**src/rtl/mem_port_sequencer_if.sv**
```systemverilog
// Port bundle for mem_port_sequencer: cmd/log requester handshakes plus the tag-array pins.
// master = requesters and array environment, slave = the sequencer itself.
`timescale 1ns/1ps
interface mem_port_sequencer_if;
  logic        cmd_req;
  logic        cmd_we;
  logic [5:0]  cmd_addr;
  logic [2:0]  cmd_sel;
  logic [15:0] cmd_wdata;
  logic        cmd_gnt;
  logic        cmd_done;
  logic        cmd_err;
  logic [15:0] cmd_rdata;

  logic        log_req;
  logic        log_we;
  logic [5:0]  log_addr;
  logic [2:0]  log_sel;
  logic [15:0] log_wdata;
  logic        log_gnt;
  logic        log_done;
  logic        log_err;
  logic [15:0] log_rdata;

  logic [15:0] mem_read_in;
  logic        PC_B;
  logic        WE;
  logic        SE;
  logic [5:0]  mem_address;
  logic [2:0]  mem_sel;
  logic [15:0] mem_data_out;
  logic        busy;

  modport master (
    output cmd_req, cmd_we, cmd_addr, cmd_sel, cmd_wdata,
    input  cmd_gnt, cmd_done, cmd_err, cmd_rdata,
    output log_req, log_we, log_addr, log_sel, log_wdata,
    input  log_gnt, log_done, log_err, log_rdata,
    output mem_read_in,
    input  PC_B, WE, SE, mem_address, mem_sel, mem_data_out, busy
  );

  modport slave (
    input  cmd_req, cmd_we, cmd_addr, cmd_sel, cmd_wdata,
    output cmd_gnt, cmd_done, cmd_err, cmd_rdata,
    input  log_req, log_we, log_addr, log_sel, log_wdata,
    output log_gnt, log_done, log_err, log_rdata,
    input  mem_read_in,
    output PC_B, WE, SE, mem_address, mem_sel, mem_data_out, busy
  );
endinterface

```
**src/rtl/mem_port_sequencer.sv**
```systemverilog
// Tag-array port sequencer: arbitrates cmd/log requesters and runs precharge/access/recover.
// Optional write readback verify is enabled by defining MEM_PORT_WRITE_VERIFY_EN.
`timescale 1ns/1ps
module mem_port_sequencer #(
  parameter int unsigned T_PRE      = 2,
  parameter int unsigned T_WR       = 2,
  parameter int unsigned T_SENSE    = 2,
  parameter int unsigned DEPTH      = 48,
  parameter int unsigned STARVE_MAX = 4
) (
  input  logic                 clk,
  input  logic                 reset,
  mem_port_sequencer_if.slave  bus
);

  localparam int unsigned     SW         = (STARVE_MAX < 1) ? 1 : $clog2(STARVE_MAX + 1);
  localparam logic [7:0]      PRE_LAST   = 8'(T_PRE - 1);
  localparam logic [7:0]      WR_LAST    = 8'(T_WR - 1);
  localparam logic [7:0]      SENSE_LAST = 8'(T_SENSE - 1);
  localparam logic [6:0]      DEPTH_LIM  = 7'(DEPTH);
  localparam logic [SW-1:0]   STARVE_LIM = SW'(STARVE_MAX);

  typedef enum logic [2:0] {
    IDLE,
    PRE,
    ACC,
    VPRE,
    VACC,
    REC
  } state_e;

  state_e        state_q, state_d;
  logic [7:0]    cnt_q, cnt_d;
  logic          owner_q, owner_d;
  logic          we_q, we_d;
  logic [5:0]    addr_q, addr_d;
  logic [2:0]    sel_q, sel_d;
  logic [15:0]   wdata_q, wdata_d;
  logic          err_q, err_d;
  logic [15:0]   cmdRdata_q, cmdRdata_d;
  logic [15:0]   logRdata_q, logRdata_d;
  logic [SW-1:0] starveCnt_q, starveCnt_d;

  logic          grantCmd, grantLog;
  logic          reqWe;
  logic [5:0]    reqAddr;
  logic [2:0]    reqSel;
  logic [15:0]   reqWdata;
  logic          captureRd;

  always_ff @(posedge clk or negedge reset) begin
    if (!reset) begin
      state_q     <= IDLE;
      cnt_q       <= '0;
      owner_q     <= 1'b0;
      we_q        <= 1'b0;
      addr_q      <= '0;
      sel_q       <= '0;
      wdata_q     <= '0;
      err_q       <= 1'b0;
      cmdRdata_q  <= '0;
      logRdata_q  <= '0;
      starveCnt_q <= '0;
    end else begin
      state_q     <= state_d;
      cnt_q       <= cnt_d;
      owner_q     <= owner_d;
      we_q        <= we_d;
      addr_q      <= addr_d;
      sel_q       <= sel_d;
      wdata_q     <= wdata_d;
      err_q       <= err_d;
      cmdRdata_q  <= cmdRdata_d;
      logRdata_q  <= logRdata_d;
      starveCnt_q <= starveCnt_d;
    end
  end

  always_comb begin
    state_d     = state_q;
    cnt_d       = cnt_q;
    owner_d     = owner_q;
    we_d        = we_q;
    addr_d      = addr_q;
    sel_d       = sel_q;
    wdata_d     = wdata_q;
    err_d       = err_q;
    cmdRdata_d  = cmdRdata_q;
    logRdata_d  = logRdata_q;
    starveCnt_d = starveCnt_q;
    grantCmd    = 1'b0;
    grantLog    = 1'b0;
    captureRd   = 1'b0;
    reqWe       = 1'b0;
    reqAddr     = '0;
    reqSel      = '0;
    reqWdata    = '0;

    if (!bus.log_req) starveCnt_d = '0;

    case (state_q)
      IDLE: begin
        // cmd normally wins; log is forced through once cmd has had STARVE_MAX grants in a row
        if (bus.cmd_req && !(bus.log_req && starveCnt_q == STARVE_LIM)) grantCmd = 1'b1;
        else if (bus.log_req)                                          grantLog = 1'b1;

        reqWe    = grantLog ? bus.log_we    : bus.cmd_we;
        reqAddr  = grantLog ? bus.log_addr  : bus.cmd_addr;
        reqSel   = grantLog ? bus.log_sel   : bus.cmd_sel;
        reqWdata = grantLog ? bus.log_wdata : bus.cmd_wdata;

        if (grantCmd || grantLog) begin
          owner_d = grantLog;
          we_d    = reqWe;
          cnt_d   = '0;
          if ({1'b0, reqAddr} < DEPTH_LIM) begin
            addr_d  = reqAddr;
            sel_d   = reqSel;
            if (reqWe) wdata_d = reqWdata;
            err_d   = 1'b0;
            state_d = PRE;
          end else begin
            err_d   = 1'b1;
            state_d = REC;
          end
        end

        if (grantCmd && bus.log_req && starveCnt_q != STARVE_LIM)
          starveCnt_d = starveCnt_q + 1'b1;
        if (grantLog) starveCnt_d = '0;
      end

      PRE: begin
        if (cnt_q == PRE_LAST) begin
          cnt_d   = '0;
          state_d = ACC;
        end else begin
          cnt_d = cnt_q + 8'd1;
        end
      end

      ACC: begin
        if ((we_q && cnt_q == WR_LAST) || (!we_q && cnt_q == SENSE_LAST)) begin
          cnt_d     = '0;
          captureRd = !we_q;
          if (we_q) begin
`ifdef MEM_PORT_WRITE_VERIFY_EN
            state_d = VPRE;
`else
            state_d = REC;
`endif
          end else begin
            state_d = REC;
          end
        end else begin
          cnt_d = cnt_q + 8'd1;
        end
      end

      VPRE: begin
        if (cnt_q == PRE_LAST) begin
          cnt_d   = '0;
          state_d = VACC;
        end else begin
          cnt_d = cnt_q + 8'd1;
        end
      end

      VACC: begin
        if (cnt_q == SENSE_LAST) begin
          cnt_d     = '0;
          captureRd = 1'b1;
          err_d     = (bus.mem_read_in != wdata_q);
          state_d   = REC;
        end else begin
          cnt_d = cnt_q + 8'd1;
        end
      end

      REC: state_d = IDLE;

      default: state_d = IDLE;
    endcase

    if (captureRd) begin
      if (owner_q) logRdata_d = bus.mem_read_in;
      else         cmdRdata_d = bus.mem_read_in;
    end
  end

  // Array pins decode straight from state so a reset drops them in the same cycle
  assign bus.PC_B         = !(state_q == PRE || state_q == VPRE);
  assign bus.WE           = (state_q == ACC) && we_q;
  assign bus.SE           = ((state_q == ACC) && !we_q) || (state_q == VACC);
  assign bus.mem_address  = addr_q;
  assign bus.mem_sel      = sel_q;
  assign bus.mem_data_out = wdata_q;
  assign bus.busy         = (state_q != IDLE);

  assign bus.cmd_gnt   = (state_q != IDLE) && !owner_q;
  assign bus.log_gnt   = (state_q != IDLE) && owner_q;
  assign bus.cmd_done  = (state_q == REC) && !owner_q;
  assign bus.log_done  = (state_q == REC) && owner_q;
  assign bus.cmd_err   = bus.cmd_done && err_q;
  assign bus.log_err   = bus.log_done && err_q;
  assign bus.cmd_rdata = cmdRdata_q;
  assign bus.log_rdata = logRdata_q;

endmodule

```
**src/flat_wrapper.sv**
```systemverilog
// flat-port wrapper written by rule: the top's interface ports become plain ports
module mem_port_sequencer_flat 
#(
  parameter int unsigned T_PRE      = 2,
  parameter int unsigned T_WR       = 2,
  parameter int unsigned T_SENSE    = 2,
  parameter int unsigned DEPTH      = 48,
  parameter int unsigned STARVE_MAX = 4
)
  (clk, reset, bus_cmd_req, bus_cmd_we, bus_cmd_addr, bus_cmd_sel, bus_cmd_wdata, bus_cmd_gnt, bus_cmd_done, bus_cmd_err, bus_cmd_rdata, bus_log_req, bus_log_we, bus_log_addr, bus_log_sel, bus_log_wdata, bus_log_gnt, bus_log_done, bus_log_err, bus_log_rdata, bus_mem_read_in, bus_PC_B, bus_WE, bus_SE, bus_mem_address, bus_mem_sel, bus_mem_data_out, bus_busy);
  mem_port_sequencer_if bus_i ();
  input  logic clk;
  input  logic reset;
  input wire logic [$bits(bus_i.cmd_req)-1:0] bus_cmd_req;
  input wire logic [$bits(bus_i.cmd_we)-1:0] bus_cmd_we;
  input wire logic [$bits(bus_i.cmd_addr)-1:0] bus_cmd_addr;
  input wire logic [$bits(bus_i.cmd_sel)-1:0] bus_cmd_sel;
  input wire logic [$bits(bus_i.cmd_wdata)-1:0] bus_cmd_wdata;
  output wire logic [$bits(bus_i.cmd_gnt)-1:0] bus_cmd_gnt;
  output wire logic [$bits(bus_i.cmd_done)-1:0] bus_cmd_done;
  output wire logic [$bits(bus_i.cmd_err)-1:0] bus_cmd_err;
  output wire logic [$bits(bus_i.cmd_rdata)-1:0] bus_cmd_rdata;
  input wire logic [$bits(bus_i.log_req)-1:0] bus_log_req;
  input wire logic [$bits(bus_i.log_we)-1:0] bus_log_we;
  input wire logic [$bits(bus_i.log_addr)-1:0] bus_log_addr;
  input wire logic [$bits(bus_i.log_sel)-1:0] bus_log_sel;
  input wire logic [$bits(bus_i.log_wdata)-1:0] bus_log_wdata;
  output wire logic [$bits(bus_i.log_gnt)-1:0] bus_log_gnt;
  output wire logic [$bits(bus_i.log_done)-1:0] bus_log_done;
  output wire logic [$bits(bus_i.log_err)-1:0] bus_log_err;
  output wire logic [$bits(bus_i.log_rdata)-1:0] bus_log_rdata;
  input wire logic [$bits(bus_i.mem_read_in)-1:0] bus_mem_read_in;
  output wire logic [$bits(bus_i.PC_B)-1:0] bus_PC_B;
  output wire logic [$bits(bus_i.WE)-1:0] bus_WE;
  output wire logic [$bits(bus_i.SE)-1:0] bus_SE;
  output wire logic [$bits(bus_i.mem_address)-1:0] bus_mem_address;
  output wire logic [$bits(bus_i.mem_sel)-1:0] bus_mem_sel;
  output wire logic [$bits(bus_i.mem_data_out)-1:0] bus_mem_data_out;
  output wire logic [$bits(bus_i.busy)-1:0] bus_busy;
  assign bus_i.cmd_req = bus_cmd_req;
  assign bus_i.cmd_we = bus_cmd_we;
  assign bus_i.cmd_addr = bus_cmd_addr;
  assign bus_i.cmd_sel = bus_cmd_sel;
  assign bus_i.cmd_wdata = bus_cmd_wdata;
  assign bus_cmd_gnt = bus_i.cmd_gnt;
  assign bus_cmd_done = bus_i.cmd_done;
  assign bus_cmd_err = bus_i.cmd_err;
  assign bus_cmd_rdata = bus_i.cmd_rdata;
  assign bus_i.log_req = bus_log_req;
  assign bus_i.log_we = bus_log_we;
  assign bus_i.log_addr = bus_log_addr;
  assign bus_i.log_sel = bus_log_sel;
  assign bus_i.log_wdata = bus_log_wdata;
  assign bus_log_gnt = bus_i.log_gnt;
  assign bus_log_done = bus_i.log_done;
  assign bus_log_err = bus_i.log_err;
  assign bus_log_rdata = bus_i.log_rdata;
  assign bus_i.mem_read_in = bus_mem_read_in;
  assign bus_PC_B = bus_i.PC_B;
  assign bus_WE = bus_i.WE;
  assign bus_SE = bus_i.SE;
  assign bus_mem_address = bus_i.mem_address;
  assign bus_mem_sel = bus_i.mem_sel;
  assign bus_mem_data_out = bus_i.mem_data_out;
  assign bus_busy = bus_i.busy;
  mem_port_sequencer #(.T_PRE(T_PRE), .T_WR(T_WR), .T_SENSE(T_SENSE), .DEPTH(DEPTH), .STARVE_MAX(STARVE_MAX)) u_core (.clk(clk), .reset(reset), .bus(bus_i));
endmodule
```
**config.mk**
```make
export PLATFORM = asap7
export DESIGN_NAME = mem_port_sequencer_flat
export DESIGN_NICKNAME = d
export VERILOG_FILES = /design/src/rtl/mem_port_sequencer_if.sv /design/src/rtl/mem_port_sequencer.sv /design/src/flat_wrapper.sv
export SDC_FILE = /design/constraint.sdc
export NUM_CORES = 1
export LEC_CHECK = 0
export BUFFER_PORTS_ARGS = -buffer_cell BUFx2_ASAP7_75t_R
export CAP_MARGIN = 30
export CORE_MARGIN = 1.5
export CORE_UTILIZATION = 50
export CORNER = TC
export DETAILED_ROUTE_END_ITERATION = 8
export PLACE_DENSITY = 0.78
export SLEW_MARGIN = 20
export SYNTH_ARGS = -nofsm -noshare
export SYNTH_HDL_FRONTEND = slang
export SYNTH_SLANG_ARGS = --single-unit
export TNS_END_PERCENT = 30
```
**constraint.sdc**
```tcl
# times in ps, capacitances in fF
create_clock -name clk -period 720 [get_ports clk]
set_clock_uncertainty 10 [all_clocks]
set_input_delay 36 -clock clk [delete_from_list [all_inputs] [get_ports clk]]
set_output_delay 36 -clock clk [all_outputs]
set_load 2 [all_outputs]
```
==> impl_table.tex, run 1 <==
\begin{tabular}{lr}
\hline
Metric & Value \\
\hline
\multicolumn{2}{l}{\textbf{Placed design}} \\
Post-detail-place hpwl & 1.15 mm \\
Placer congestion estimate & 0.549 \\
Post-Place Cell Area & 76.0 µm² \\
Number of buffers inserted by port buffering & 138 \\
Dpl ws & 253 ps \\
\multicolumn{2}{l}{\textbf{Floorplan}} \\
Area of the die & 200 µm² \\
Die X-Extent & 14.1 µm \\
Boundary pin count & 139 \\
Core box area & 120 µm² \\
Starting density of the core & 0.518 \\
Count of standard-cell rows & 40 \\
Die Y-Extent & 14.1 µm \\
\multicolumn{2}{l}{\textbf{Yosys}} \\
Synth Area per Inst & 0.134 µm² \\
Synth Instances & 463 \\
Most instantiated flip-flop cell in the synthesis netlist & DFFASRHQNx1\_ASAP7\_75t\_R \\
Share of synthesized area occupied by flip-flops and latches & 0.453 \\
Synthesized area & 61.9 µm² \\
Count of state elements after synthesis & 74 \\
Number of distinct library cells after synthesis & 34 \\
Synthesis warning total & 1 \\
Share of synthesized registers carrying an async set or reset & 1.00 \\
\multicolumn{2}{l}{\textbf{CTS}} \\
Clock transition at path regs & 24 ps \\
H-Tree Depth & 3 \\
Buffer type at the clock tree root & BUFx4\_ASAP7\_75t\_R \\
Buffers inserted during post-CTS setup optimization & 0 \\
TritonCTS clock tree & done \\
Number of buffers between clock root and the deepest sink & 2 \\
Number of buffers added by the clock tree synthesis step & 9 \\
Clock net sink count & 74 \\
Insertion delay to the later sink of the worst-skew pair & 63 ps \\
\multicolumn{2}{l}{\textbf{Pwr}} \\
Sequential Power Share & 0.363 \\
IR drop worst, VDD & 0.00358 V \\
Share of power burned in combinational logic & 0.505 \\
Int Pwr & 375 µW \\
Total power & 627 µW \\
Power per unit of standard cell area & 7770 nW/µm² \\
Switching power & 252 µW \\
Leakage power of the design & 58.0 nW \\
Share of total power in the clock network & 0.132 \\
Sw frac & 0.402 \\
\multicolumn{2}{l}{\textbf{Routing}} \\
Detailed Routing Iterations Pass 1 & 4 \\
Post-DR wirelength/cell & 1.93 µm \\
Remaining DRCs & 0 \\
Post-route ant nets & 0 \\
Routed via count divided by cell count & 6.41 \\
Detailed-route via count & 5052 \\
Total wirelength of the detailed-routed design & 1.52 mm \\
Starting DRC count in detailed routing & 114 \\
\multicolumn{2}{l}{\textbf{Finish}} \\
Final std cell area, no fill & 80.7 µm² \\
Reg area & 28.1 µm² \\
Area added between synthesis and finish & 30.4\% \\
FILL cells & 629 \\
Antenna diode instance count & 0 \\
Area occupied by multi-input gates & 27.9 µm² \\
Nets@finish & 775 \\
Share of post-route cells with drive strength above 1 & 0.398 \\
\multicolumn{2}{l}{\textbf{Critical path}} \\
Crit-path most repeated cell & BUFx6f\_ASAP7\_75t\_R \\
Worst path cell trace & AND2x2, AO32x1, AND3x1, OAI21x1, BUFx6f, BUFx6f, NAND2x1, OA21x2 \\
Data arrival time of the worst path & 470 ps \\
Family of cells with the greatest summed delay on the critical path & compound AO/OA/AOI/OAI gates \\
Critical setup path kind & flop to flop \\
R2R Setup Slk & 287 ps \\
Largest driver fanout on the critical path & 27 \\
Startpoint type of the worst setup path & flop \\
Worst reg2reg path startpoint & u\_core.starveCnt\_q[0] \\
Slowest-stage cell, CP & AO32x1\_ASAP7\_75t\_R \\
Buffer and inverter count on the worst path & 2 \\
CP Data Required Time & 757 ps \\
CP Capture Type & flop \\
Delay of the slowest cell on the worst path & 99 ps \\
CP Launch Point & u\_core.starveCnt\_q[0] \\
\multicolumn{2}{l}{\textbf{GRT}} \\
Pin count of the biggest net entering global routing & 35 \\
Number of global-route vias before repair & 4683 \\
Global-route usage over all layers & 0.0929 \\
Total overflow reported by the global router & 0 \\
Wire length of the first global-routing pass & 2.38 mm \\
\multicolumn{2}{l}{\textbf{Worst hold path}} \\
Min-delay worst type & input port to flop \\
Hold\_sp & bus\_cmd\_sel[2] \\
\multicolumn{2}{l}{\textbf{STA}} \\
Final critical-path setup slack & 287 ps \\
Worst slew pin tran & 229 ps \\
Final Slew Violations & 0 \\
Setup repair after global routing missed its margin & false \\
Number of failing setup endpoints in the final timing report & 0 \\
Hold Vio Cnt, Final & 0 \\
Fmax & 2.31 GHz \\
Remaining max-slew budget at the tightest pin & 0.283 \\
Tcrit/Tclk final & 0.602 \\
Final worst path period need & 433 ps \\
Setup tns final & 0 ps \\
\multicolumn{2}{l}{\textbf{Run}} \\
Max Cap Violations & 0 \\
\multicolumn{2}{l}{\textbf{Status}} \\
Result of the run & complete, no violations \\
\hline
\end{tabular}
==> stage by stage <==
step	hold slack, ps	util	std cells
3_3_place_gp	48.0	0.631	731
3_5_place_dp	47.8	0.636	733
6_report	2.78	0.675	788
2_1_floorplan	4.84	-	536
4_1_cts	0.0872	0.667	776
5_1_grt	0.138	0.675	788
==> final cells by class <==
class                      instances  share of cell area
sequential                        74               0.347
multi-input combinational        281               0.345
timing repair buffer             180               0.170
inverter                          83              0.0468
tie                               74              0.0401
tap                               80              0.0289
clock buffer                      11              0.0164
clock inverter                     5             0.00524
==> power by group through the flow <==
stage          Combinational (mW)  Sequential (mW)  Clock [mW]
6_report                    0.317            0.228      0.0827
5_1_grt                     0.333            0.231      0.0868
4_1_cts                     0.315            0.227      0.0835
3_5_place_dp                0.312            0.231           0
3_3_place_gp                0.307            0.230           0
2_1_floorplan               0.250            0.214           0
==> repair_timing <==
item	in CTS	in global routing
resized for setup	0	0
hold buffers	27	10
hold endpoints to repair	61	10
==> logic make-up after synthesis <==
family	after synthesis	synth area share
other cells	1	0.000706
flops	74	0.453
simple gates	137	0.204
compound gates	130	0.209
xor+xnor	14	0.0363
buf+inv	107	0.0963
==> cells in the mapped netlist (5+ instances only) <==
| master | n | share of area |
|---|---|---|
| BUFx2_ASAP7_75t_R | 16 | 0.019 |
| DFFASRHQNx1_ASAP7_75t_R | 74 | 0.45 |
| OA211x2_ASAP7_75t_R | 11 | 0.021 |
| INVx1_ASAP7_75t_R | 82 | 0.058 |
| OAI21x1_ASAP7_75t_R | 7 | 0.013 |
| AO21x1_ASAP7_75t_R | 68 | 0.096 |
| NOR2x1_ASAP7_75t_R | 10 | 0.014 |
| XNOR2x2_ASAP7_75t_R | 14 | 0.036 |
| OR4x1_ASAP7_75t_R | 5 | 0.0082 |
| AOI21x1_ASAP7_75t_R | 11 | 0.021 |
| AND2x2_ASAP7_75t_R | 26 | 0.037 |
| AND3x1_ASAP7_75t_R | 38 | 0.054 |
| NAND2x1_ASAP7_75t_R | 39 | 0.055 |
| OA21x2_ASAP7_75t_R | 25 | 0.041 |
==> metal layers <==
layer | share of wire | wire length (µm) | GRT usage | vias to the layer above
M3 | 0.47 | 708 | 0.173 | 444
M7 | 0 | 0 | 0 | -
M6 | 0 | 0 | 0 | 0
M2 | 0.34 | 519 | 0.207 | 2621
M5 | 0.034 | 52 | 0.0296 | 0
M1 | - | - | - | 1918
M4 | 0.16 | 239 | 0.0495 | 69
==> final timing paths <==
| kind | end | cells after the start |
|---|---|---|
| worst max-delay path | u_core.bus.mem_data_out[7] | 8 |
| worst min-delay path | u_core.bus.mem_sel[2] | 4 |
| worst max register to register | u_core.bus.mem_data_out[7] | 8 |
| worst min register to register | u_core.bus.mem_sel[2] | 1 |
| max in group asynchronous | u_core.cnt_q[5] | 5 |
| min in group asynchronous | u_core.bus.mem_address[2] | 4 |
==> tightest hold or removal path: cells and delay by family <==
kind,cells,cell delay [ps]
buf+inv,1,16
compound gates,2,31
simple gates,1,10
==> flip-flops by register name, indices dropped and copies added, names as in the netlist <==
signal	count
u_core.we_q	1
u_core.bus.mem_data_out	16
u_core.err_q	1
u_core.bus.cmd_rdata	16
u_core.bus.mem_address	6
u_core.state_q	3
u_core.bus.mem_sel	3
u_core.starveCnt_q	3
u_core.owner_q	1
u_core.bus.log_rdata	16
u_core.cnt_q	8
==> cell usage in the layout, fill, tap and decap left out, drive strengths merged, types with 3 or more instances in the layout <==
cell type,n
INV,88
OR4,5
AND3,40
BUF,191
AND4,4
NOR2,11
OR5,4
NAND2,39
AO32,3
OR2,3
XNOR2,14
AND2,27
TIEHI,74
AOI21,11
AO21,68
OAI21,7
DFFASRHQN,74
OA211,11
OA21,25
Power figures use the tool's default switching activity.
==> inputs of run 2 (changes only) <==
Clock period 720 ps to 445 ps, I/O delays scaled along.
==> run 2 against run 1 <==
Critical path depth is 2 lower. Wire length is 2.6% higher. Setup slack worse by 220 ps. Sequential cell count stayed put. Utilization is 1.0 points higher. Register-to-register slack worse by 220 ps. Clock power is 58% higher. Die area stayed put. Critical path type unchanged. Critical endpoint is now u_core.err_q. Largest power group unchanged.
==> impl_table.tex, run 2 (synthesis gave the netlist of run 1 again) <==
\begin{tabular}{lr}
\hline
Metric & Value \\
\hline
\multicolumn{2}{l}{\textbf{Status}} \\
Result of the run & complete, no violations (unchanged) \\
\multicolumn{2}{l}{\textbf{Critical path}} \\
Destination of the worst register-to-register timing path & u\_core.err\_q (was u\_core.bus.mem\_data\_out[7]) \\
Critical setup path kind & flop to flop (unchanged) \\
CP Capture Type & flop (unchanged) \\
Worst setup endpoint & u\_core.err\_q (was u\_core.bus.mem\_data\_out[7]) \\
Worst reg2reg path startpoint & u\_core.starveCnt\_q[0] (unchanged) \\
CP Launch Point & u\_core.starveCnt\_q[0] (unchanged) \\
Worst path cell trace & AND2x2, AO32x1, BUFx3, OA21x2, NAND2x1, AND3x2 (was AND2x2, AO32x1, AND3x1, OAI21x1, BUFx6f, BUFx6f, NAND2x1, OA21x2) \\
Slowest-stage cell, CP & DFFASRHQNx1\_ASAP7\_75t\_R (was AO32x1\_ASAP7\_75t\_R) \\
Data arrival time of the worst path & 414 ps (was 470 ps) \\
Startpoint type of the worst setup path & flop (unchanged) \\
Largest driver fanout on the critical path & 18 (was 27) \\
R2R Setup Slk & 65 ps (was 287 ps) \\
Depth of the worst register-to-register path & 6 (was 8) \\
CP Data Required Time & 479 ps (was 757 ps) \\
Delay of the slowest cell on the worst path & 88 ps (was 99 ps) \\
\multicolumn{2}{l}{\textbf{GRT}} \\
Global-route usage over all layers & 0.0944 (was 0.0929) \\
Wire length of the first global-routing pass & 2.42 mm (was 2.38 mm) \\
Global Route M4 Usage & 0.0453 (was 0.0495) \\
Total overflow reported by the global router & 0 (unchanged) \\
Pin count of the biggest net entering global routing & 56 (was 35) \\
Most utilized layer in the global route result & M2 (unchanged) \\
Number of global-route vias before repair & 4851 (was 4683) \\
M2 capacity usage during global routing & 0.205 (was 0.207) \\
M3 routing resource usage after global routing & 0.183 (was 0.173) \\
\multicolumn{2}{l}{\textbf{Worst hold path}} \\
Hold Path Stages & 4 (unchanged) \\
Min-delay worst type & input port to flop (unchanged) \\
\multicolumn{2}{l}{\textbf{Placed design}} \\
Placer congestion estimate & 0.570 (was 0.549) \\
Dpl ws & 68.1 ps (was 253 ps) \\
Number of buffers inserted by port buffering & 138 (unchanged) \\
Post-detail-place hpwl & 1.18 mm (was 1.15 mm) \\
\multicolumn{2}{l}{\textbf{STA}} \\
Setup tns final & 0 ps (unchanged) \\
Hold Vio Cnt, Final & 0 (unchanged) \\
Remaining max-slew budget at the tightest pin & 0.470 (was 0.283) \\
Setup repair after global routing missed its margin & false (unchanged) \\
Fmax & 2.63 GHz (was 2.31 GHz) \\
Final Slew Violations & 0 (unchanged) \\
Worst slew pin tran & 170 ps (was 229 ps) \\
Number of failing setup endpoints in the final timing report & 0 (unchanged) \\
Tcrit/Tclk final & 0.855 (was 0.602) \\
Final worst path period need & 380 ps (was 433 ps) \\
Final critical-path setup slack & 64.7 ps (was 287 ps) \\
\multicolumn{2}{l}{\textbf{Finish}} \\
Reg area & 28.1 µm² (unchanged) \\
Area added between synthesis and finish & 32.3\% (was 30.4\%) \\
Most common cell after layout, fill and taps aside & BUFx2\_ASAP7\_75t\_R (unchanged) \\
Antenna diode instance count & 0 (unchanged) \\
Most used cells in the layout excluding fill and tap cells & 199 x BUFx2\_ASAP7\_75t\_R, 82 x INVx1\_ASAP7\_75t\_R, 74 x DFFASRHQNx1\_ASAP7\_75t\_R, 74 x TIEHIx1\_ASAP7\_75t\_R, 68 x AO21x1\_ASAP7\_75t\_R (was 175 x BUFx2\_ASAP7\_75t\_R, 82 x INVx1\_ASAP7\_75t\_R, 74 x DFFASRHQNx1\_ASAP7\_75t\_R, 74 x TIEHIx1\_ASAP7\_75t\_R, 68 x AO21x1\_ASAP7\_75t\_R) \\
Area occupied by multi-input gates & 27.9 µm² (unchanged) \\
Nets@finish & 799 (was 775) \\
FILL cells & 610 (was 629) \\
Share of post-route cells with drive strength above 1 & 0.416 (was 0.398) \\
\multicolumn{2}{l}{\textbf{Pwr}} \\
Sequential Power Share & 0.350 (was 0.363) \\
Sw frac & 0.395 (was 0.402) \\
Switching power & 404 µW (was 252 µW) \\
Leakage power of the design & 59.1 nW (was 58.0 nW) \\
Power per unit of standard cell area & 12500 nW/µm² (was 7770 nW/µm²) \\
Share of power burned in combinational logic & 0.522 (was 0.505) \\
Int Pwr & 620 µW (was 375 µW) \\
Share of total power in the clock network & 0.128 (was 0.132) \\
IR drop worst, VDD & 0.00746 V (was 0.00358 V) \\
\multicolumn{2}{l}{\textbf{CTS}} \\
Buffer type at the clock tree root & BUFx4\_ASAP7\_75t\_R (unchanged) \\
Insertion delay to the later sink of the worst-skew pair & 62 ps (was 63 ps) \\
Post\_cts resized & 0 (unchanged) \\
Total of hold buffers inserted after clock tree synthesis & 60 (was 27) \\
H-Tree Depth & 3 (unchanged) \\
Buffers inserted during post-CTS setup optimization & 0 (unchanged) \\
TritonCTS clock tree & done (unchanged) \\
Number of buffers added by the clock tree synthesis step & 9 (unchanged) \\
Clock transition at path regs & 25 ps (was 24 ps) \\
Clock net sink count & 74 (unchanged) \\
Number of buffers between clock root and the deepest sink & 2 (unchanged) \\
\multicolumn{2}{l}{\textbf{Routing}} \\
Routed via count divided by cell count & 6.49 (was 6.41) \\
Post-DR wirelength/cell & 1.93 µm (about the same) \\
Detailed-route via count & 5256 (was 5052) \\
Remaining DRCs & 0 (unchanged) \\
Starting DRC count in detailed routing & 91 (was 114) \\
Total wirelength of the detailed-routed design & 1.56 mm (was 1.52 mm) \\
Detailed Routing Iterations Pass 1 & 4 (unchanged) \\
Post-route ant nets & 0 (unchanged) \\
\multicolumn{2}{l}{\textbf{Run}} \\
Max Cap Violations & 0 (unchanged) \\
\multicolumn{2}{l}{\textbf{Floorplan}} \\
Core box area & 120 µm² (unchanged) \\
Starting density of the core & 0.518 (unchanged) \\
Count of standard-cell rows & 40 (unchanged) \\
Die X-Extent & 14.1 µm (unchanged) \\
Area of the die & 200 µm² (unchanged) \\
Die Y-Extent & 14.1 µm (unchanged) \\
Boundary pin count & 139 (unchanged) \\
\hline
\end{tabular}
-- run 2: area by class of cell --
type                    instances  share of cell area
well taps                      80              0.0285
tie cells                      74              0.0395
clock inverters                 1             0.00107
clock buffers                  13              0.0192
inverters                      83              0.0461
repair buffers                204               0.183
multi-input cells             281               0.340
flip-flops and latches         74               0.342
-- run 2: worst min-delay path by stage --
stage / end / from / slack, ps
after global routing: u_core.bus.cmd_rdata[9] / bus_mem_read_in[9] / 0.1
after CTS: u_core.bus.cmd_rdata[9] / bus_mem_read_in[9] / 0.6
final: u_core.bus.cmd_rdata[9] / bus_mem_read_in[9] / 0.2
after floorplan: u_core.bus.cmd_rdata[0] / reset / -9
after global placement: u_core.bus.mem_data_out[9] / reset / 28
after detailed placement: u_core.bus.mem_data_out[9] / reset / 28
-- run 2: critical path: cells and delay by family (launching register included) --
family | cells | cell delay, ps
AOI/OAI and AO/OA | 2 | 91
buffers and inverters | 1 | 46
DFF | 1 | 88
and+or+nand+nor | 3 | 125
-- run 2: per-stage QoR --
| stage | utilization | instances | total power [mW] | hold slack (ps) | cell area (µm²) |
|---|---|---|---|---|---|
| floorplan | - | 536 | 0.752 | -8.91 | 65.1 |
| global placement | 0.635 | 736 | 0.874 | 27.7 | 75.9 |
| detailed placement | 0.635 | 736 | 0.881 | 28.0 | 75.9 |
| CTS | 0.685 | 810 | 1.02 | 0.604 | 81.9 |
| global route | 0.685 | 810 | 1.06 | 0.117 | 81.9 |
| finish | 0.685 | 810 | 1.02 | 0.239 | 81.9 |
-- run 2: layer usage --
| layer | up-vias | wire length, µm |
|---|---|---|
| M7 | - | 0 |
| M6 | 0 | 0 |
| M5 | 0 | 66 |
| M4 | 74 | 225 |
| M3 | 433 | 729 |
| M2 | 2785 | 538 |
| M1 | 1964 | - |
-- run 2: power by group through the flow --
stage / combinational (mW) / sequential, mW / clock (mW)
after floorplan: 0.405 / 0.347 / 0
after global placement: 0.511 / 0.363 / 0
after detailed placement: 0.517 / 0.364 / 0
after CTS: 0.535 / 0.358 / 0.131
after global routing: 0.561 / 0.364 / 0.136
final: 0.534 / 0.359 / 0.131
==> inputs of run 3 (changes only) <==
Settings changed: CELL_PAD_IN_SITES_DETAIL_PLACEMENT from default to 1, CELL_PAD_IN_SITES_GLOBAL_PLACEMENT from default to 1, CORE_UTILIZATION 50 to 41, PLACE_DENSITY 0.78 to default, PLACE_DENSITY_LB_ADDON from default to 0.1.
Clock period 445 ps to 350 ps, I/O delays scaled along.
==> run 3 against run 2 <==
Fmax grew 13%. Via count is 2.8% higher. Sequential power rose by 25%. Critical path type unchanged. Largest cell class unchanged.
==> impl_table.tex, run 3 (synthesis gave the netlist of run 1 again) <==
\begin{tabular}{lr}
\hline
Metric & Value \\
\hline
\multicolumn{2}{l}{\textbf{STA}} \\
Remaining max-slew budget at the tightest pin & 0.621 (was 0.470) \\
Tcrit/Tclk final & 0.962 (was 0.855) \\
Final critical-path setup slack & 13.2 ps (was 64.7 ps) \\
Final Slew Violations & 0 (unchanged) \\
Final worst path period need & 337 ps (was 380 ps) \\
Worst slew pin tran & 121 ps (was 170 ps) \\
Setup repair after global routing missed its margin & false (unchanged) \\
Fmax & 2.97 GHz (was 2.63 GHz) \\
Number of failing setup endpoints in the final timing report & 0 (unchanged) \\
Setup tns final & 0 ps (unchanged) \\
Hold Vio Cnt, Final & 0 (unchanged) \\
\multicolumn{2}{l}{\textbf{Routing}} \\
Total wirelength of the detailed-routed design & 1.74 mm (was 1.56 mm) \\
Post-DR wirelength/cell & 1.98 µm (was 1.93 µm) \\
Post-route ant nets & 0 (unchanged) \\
Detailed-route via count & 5402 (was 5256) \\
Remaining DRCs & 0 (unchanged) \\
Starting DRC count in detailed routing & 78 (was 91) \\
Routed via count divided by cell count & 6.15 (was 6.49) \\
Detailed Routing Iterations Pass 1 & 4 (unchanged) \\
\multicolumn{2}{l}{\textbf{Pwr}} \\
Leakage power of the design & 64.1 nW (was 59.1 nW) \\
Total power & 1.34 mW (was 1.02 mW) \\
IR drop worst, VDD & 0.00424 V (was 0.00746 V) \\
Power per unit of standard cell area & 15400 nW/µm² (was 12500 nW/µm²) \\
\multicolumn{2}{l}{\textbf{CTS}} \\
Post\_cts resized & 0 (unchanged) \\
H-Tree Depth & 3 (unchanged) \\
Buffer type at the clock tree root & BUFx4\_ASAP7\_75t\_R (unchanged) \\
Number of buffers added by the clock tree synthesis step & 9 (unchanged) \\
Number of buffers between clock root and the deepest sink & 2 (unchanged) \\
TritonCTS clock tree & done (unchanged) \\
Clock net sink count & 74 (unchanged) \\
Clock transition at path regs & 21 ps (was 25 ps) \\
Insertion delay to the later sink of the worst-skew pair & 63 ps (was 62 ps) \\
\multicolumn{2}{l}{\textbf{GRT}} \\
Wire length of the first global-routing pass & 2.66 mm (was 2.42 mm) \\
M3 routing resource usage after global routing & 0.189 (was 0.183) \\
M2 capacity usage during global routing & 0.188 (was 0.205) \\
Most utilized layer in the global route result & M3 (was M2) \\
Number of global-route vias before repair & 5287 (was 4851) \\
Pin count of the biggest net entering global routing & 51 (was 56) \\
Total overflow reported by the global router & 0 (unchanged) \\
Global Route M4 Usage & 0.0320 (was 0.0453) \\
Global-route usage over all layers & 0.0907 (was 0.0944) \\
\multicolumn{2}{l}{\textbf{Critical path}} \\
Depth of the worst register-to-register path & 7 (was 6) \\
R2R Setup Slk & 13 ps (was 65 ps) \\
Worst reg2reg path startpoint & u\_core.starveCnt\_q[2] (was u\_core.starveCnt\_q[0]) \\
Critical setup path kind & flop to flop (unchanged) \\
CP Data Required Time & 384 ps (was 479 ps) \\
Delay of the slowest cell on the worst path & 71 ps (was 88 ps) \\
Family of cells with the greatest summed delay on the critical path & compound AO/OA/AOI/OAI gates (was simple AND/OR/NAND/NOR gates) \\
Startpoint type of the worst setup path & flop (unchanged) \\
Destination of the worst register-to-register timing path & u\_core.bus.mem\_address[2] (was u\_core.err\_q) \\
Slowest-stage cell, CP & DFFASRHQNx1\_ASAP7\_75t\_R (unchanged) \\
Worst path cell trace & INVx1, AO32x1, NAND3x1, OA211x2, OA211x2, BUFx2, AOI21x1 (was AND2x2, AO32x1, BUFx3, OA21x2, NAND2x1, AND3x2) \\
Data arrival time of the worst path & 371 ps (was 414 ps) \\
CP Capture Type & flop (unchanged) \\
Buffer and inverter count on the worst path & 2 (was 1) \\
Largest driver fanout on the critical path & 12 (was 18) \\
Crit-path most repeated cell & OA211x2\_ASAP7\_75t\_R \\
\multicolumn{2}{l}{\textbf{Floorplan}} \\
Die X-Extent & 15.3 µm (was 14.1 µm) \\
Count of standard-cell rows & 45 (was 40) \\
Die Y-Extent & 15.3 µm (was 14.1 µm) \\
Area of the die & 234 µm² (was 200 µm²) \\
Core box area & 149 µm² (was 120 µm²) \\
Boundary pin count & 139 (unchanged) \\
Starting density of the core & 0.416 (was 0.518) \\
\multicolumn{2}{l}{\textbf{Finish}} \\
Most used cells in the layout excluding fill and tap cells & 249 x BUFx2\_ASAP7\_75t\_R, 82 x INVx1\_ASAP7\_75t\_R, 74 x DFFASRHQNx1\_ASAP7\_75t\_R, 74 x TIEHIx1\_ASAP7\_75t\_R, 68 x AO21x1\_ASAP7\_75t\_R (was 199 x BUFx2\_ASAP7\_75t\_R, 82 x INVx1\_ASAP7\_75t\_R, 74 x DFFASRHQNx1\_ASAP7\_75t\_R, 74 x TIEHIx1\_ASAP7\_75t\_R, 68 x AO21x1\_ASAP7\_75t\_R) \\
Share of post-route cells with drive strength above 1 & 0.459 (was 0.416) \\
Area added between synthesis and finish & 40.1\% (was 32.3\%) \\
Utilization after layout & 0.583 (was 0.685) \\
Most common cell after layout, fill and taps aside & BUFx2\_ASAP7\_75t\_R (unchanged) \\
Number of non-filler instances in the completed layout & 878 (was 810) \\
FILL cells & 1191 (was 610) \\
Antenna diode instance count & 0 (unchanged) \\
Nets@finish & 856 (was 799) \\
\multicolumn{2}{l}{\textbf{Worst hold path}} \\
Endpoint of the worst hold path & u\_core.bus.mem\_data\_out[5] (was u\_core.bus.cmd\_rdata[9]) \\
Min-delay worst type & input port to flop (unchanged) \\
Hold\_sp & bus\_log\_wdata[5] (was bus\_mem\_read\_in[9]) \\
Hold Path Stages & 4 (unchanged) \\
\multicolumn{2}{l}{\textbf{Placed design}} \\
Post-detail-place hpwl & 1.27 mm (was 1.18 mm) \\
Placer congestion estimate & 0.548 (was 0.570) \\
Number of buffers inserted by port buffering & 138 (unchanged) \\
Dpl ws & 23.8 ps (was 68.1 ps) \\
DP Cell Count & 754 (was 736) \\
\multicolumn{2}{l}{\textbf{Run}} \\
Max Cap Violations & 0 (unchanged) \\
\multicolumn{2}{l}{\textbf{Status}} \\
Result of the run & complete, no violations (unchanged) \\
\hline
\end{tabular}
## run 3: cell count changes in the layout (fill, tap and decap cells not counted)
cell	delta
BUFx10_ASAP7_75t_R	+2
BUFx2_ASAP7_75t_R	+50
BUFx3_ASAP7_75t_R	+7
BUFx6f_ASAP7_75t_R	+1
BUFx8_ASAP7_75t_R	-1
INVx4_ASAP7_75t_R	-1
## run 3: timing repair
item / CTS / global route
endpoints found under the hold margin: 85 / 5
setup buffers: 0 / 0
hold buffers: 101 / 8
## run 3: power by group
part / switching (mW) / total (mW) / leakage, nW / internal (mW)
Combinational: 0.356 / 0.706 / 49.2 / 0.350
Clock: 0.0845 / 0.184 / 2.44 / 0.0993
Sequential: 0.0789 / 0.450 / 12.5 / 0.371
## run 3: layout make-up
cell class	count	area (µm²)	area share
inverter	83	3.78	0.0435
tie	74	3.24	0.0373
tap	90	2.62	0.0302
timing repair buffer	261	19.3	0.223
clock buffer	15	1.88	0.0217
multi-input combinational	281	27.9	0.321
sequential	74	28.1	0.323
## run 3: worst register-to-register path: stages (launching register included)
cell,delay (ps)
DFFASRHQNx1_ASAP7_75t_R,71
INVx1_ASAP7_75t_R,29
AO32x1_ASAP7_75t_R,67
NAND3x1_ASAP7_75t_R,20
OA211x2_ASAP7_75t_R,47
OA211x2_ASAP7_75t_R,42
BUFx2_ASAP7_75t_R,21
AOI21x1_ASAP7_75t_R,12
## run 3: per-layer routing
metal	vias to the layer above	wire length, µm
M3	313	878
M2	2914	619
M4	96	159
M7	-	0
M1	2079	-
M6	0	0
M5	0	78
## run 3: per-stage QoR
step                      hold slack, ps  cell area (µm²)
after floorplan                    -13.7             65.1
after global placement              27.5             77.0
after global routing              0.0111             86.8
after CTS                          0.370             86.2
after detailed placement            27.7             77.0
final                               3.90             86.8
## run 3: worst max path at each step
stage,startpoint,end,slack (ps),cells after the start
after CTS,u_core.starveCnt_q[2],u_core.bus.mem_sel[2],15,7
after global placement,u_core.starveCnt_q[2],u_core.err_q,31,6
after detailed placement,u_core.starveCnt_q[2],u_core.err_q,24,6
after floorplan,u_core.starveCnt_q[0],u_core.bus.mem_data_out[11],56,9
final,u_core.starveCnt_q[2],u_core.bus.mem_address[2],13,7
after global routing,u_core.starveCnt_q[2],u_core.bus.mem_sel[1],3,7
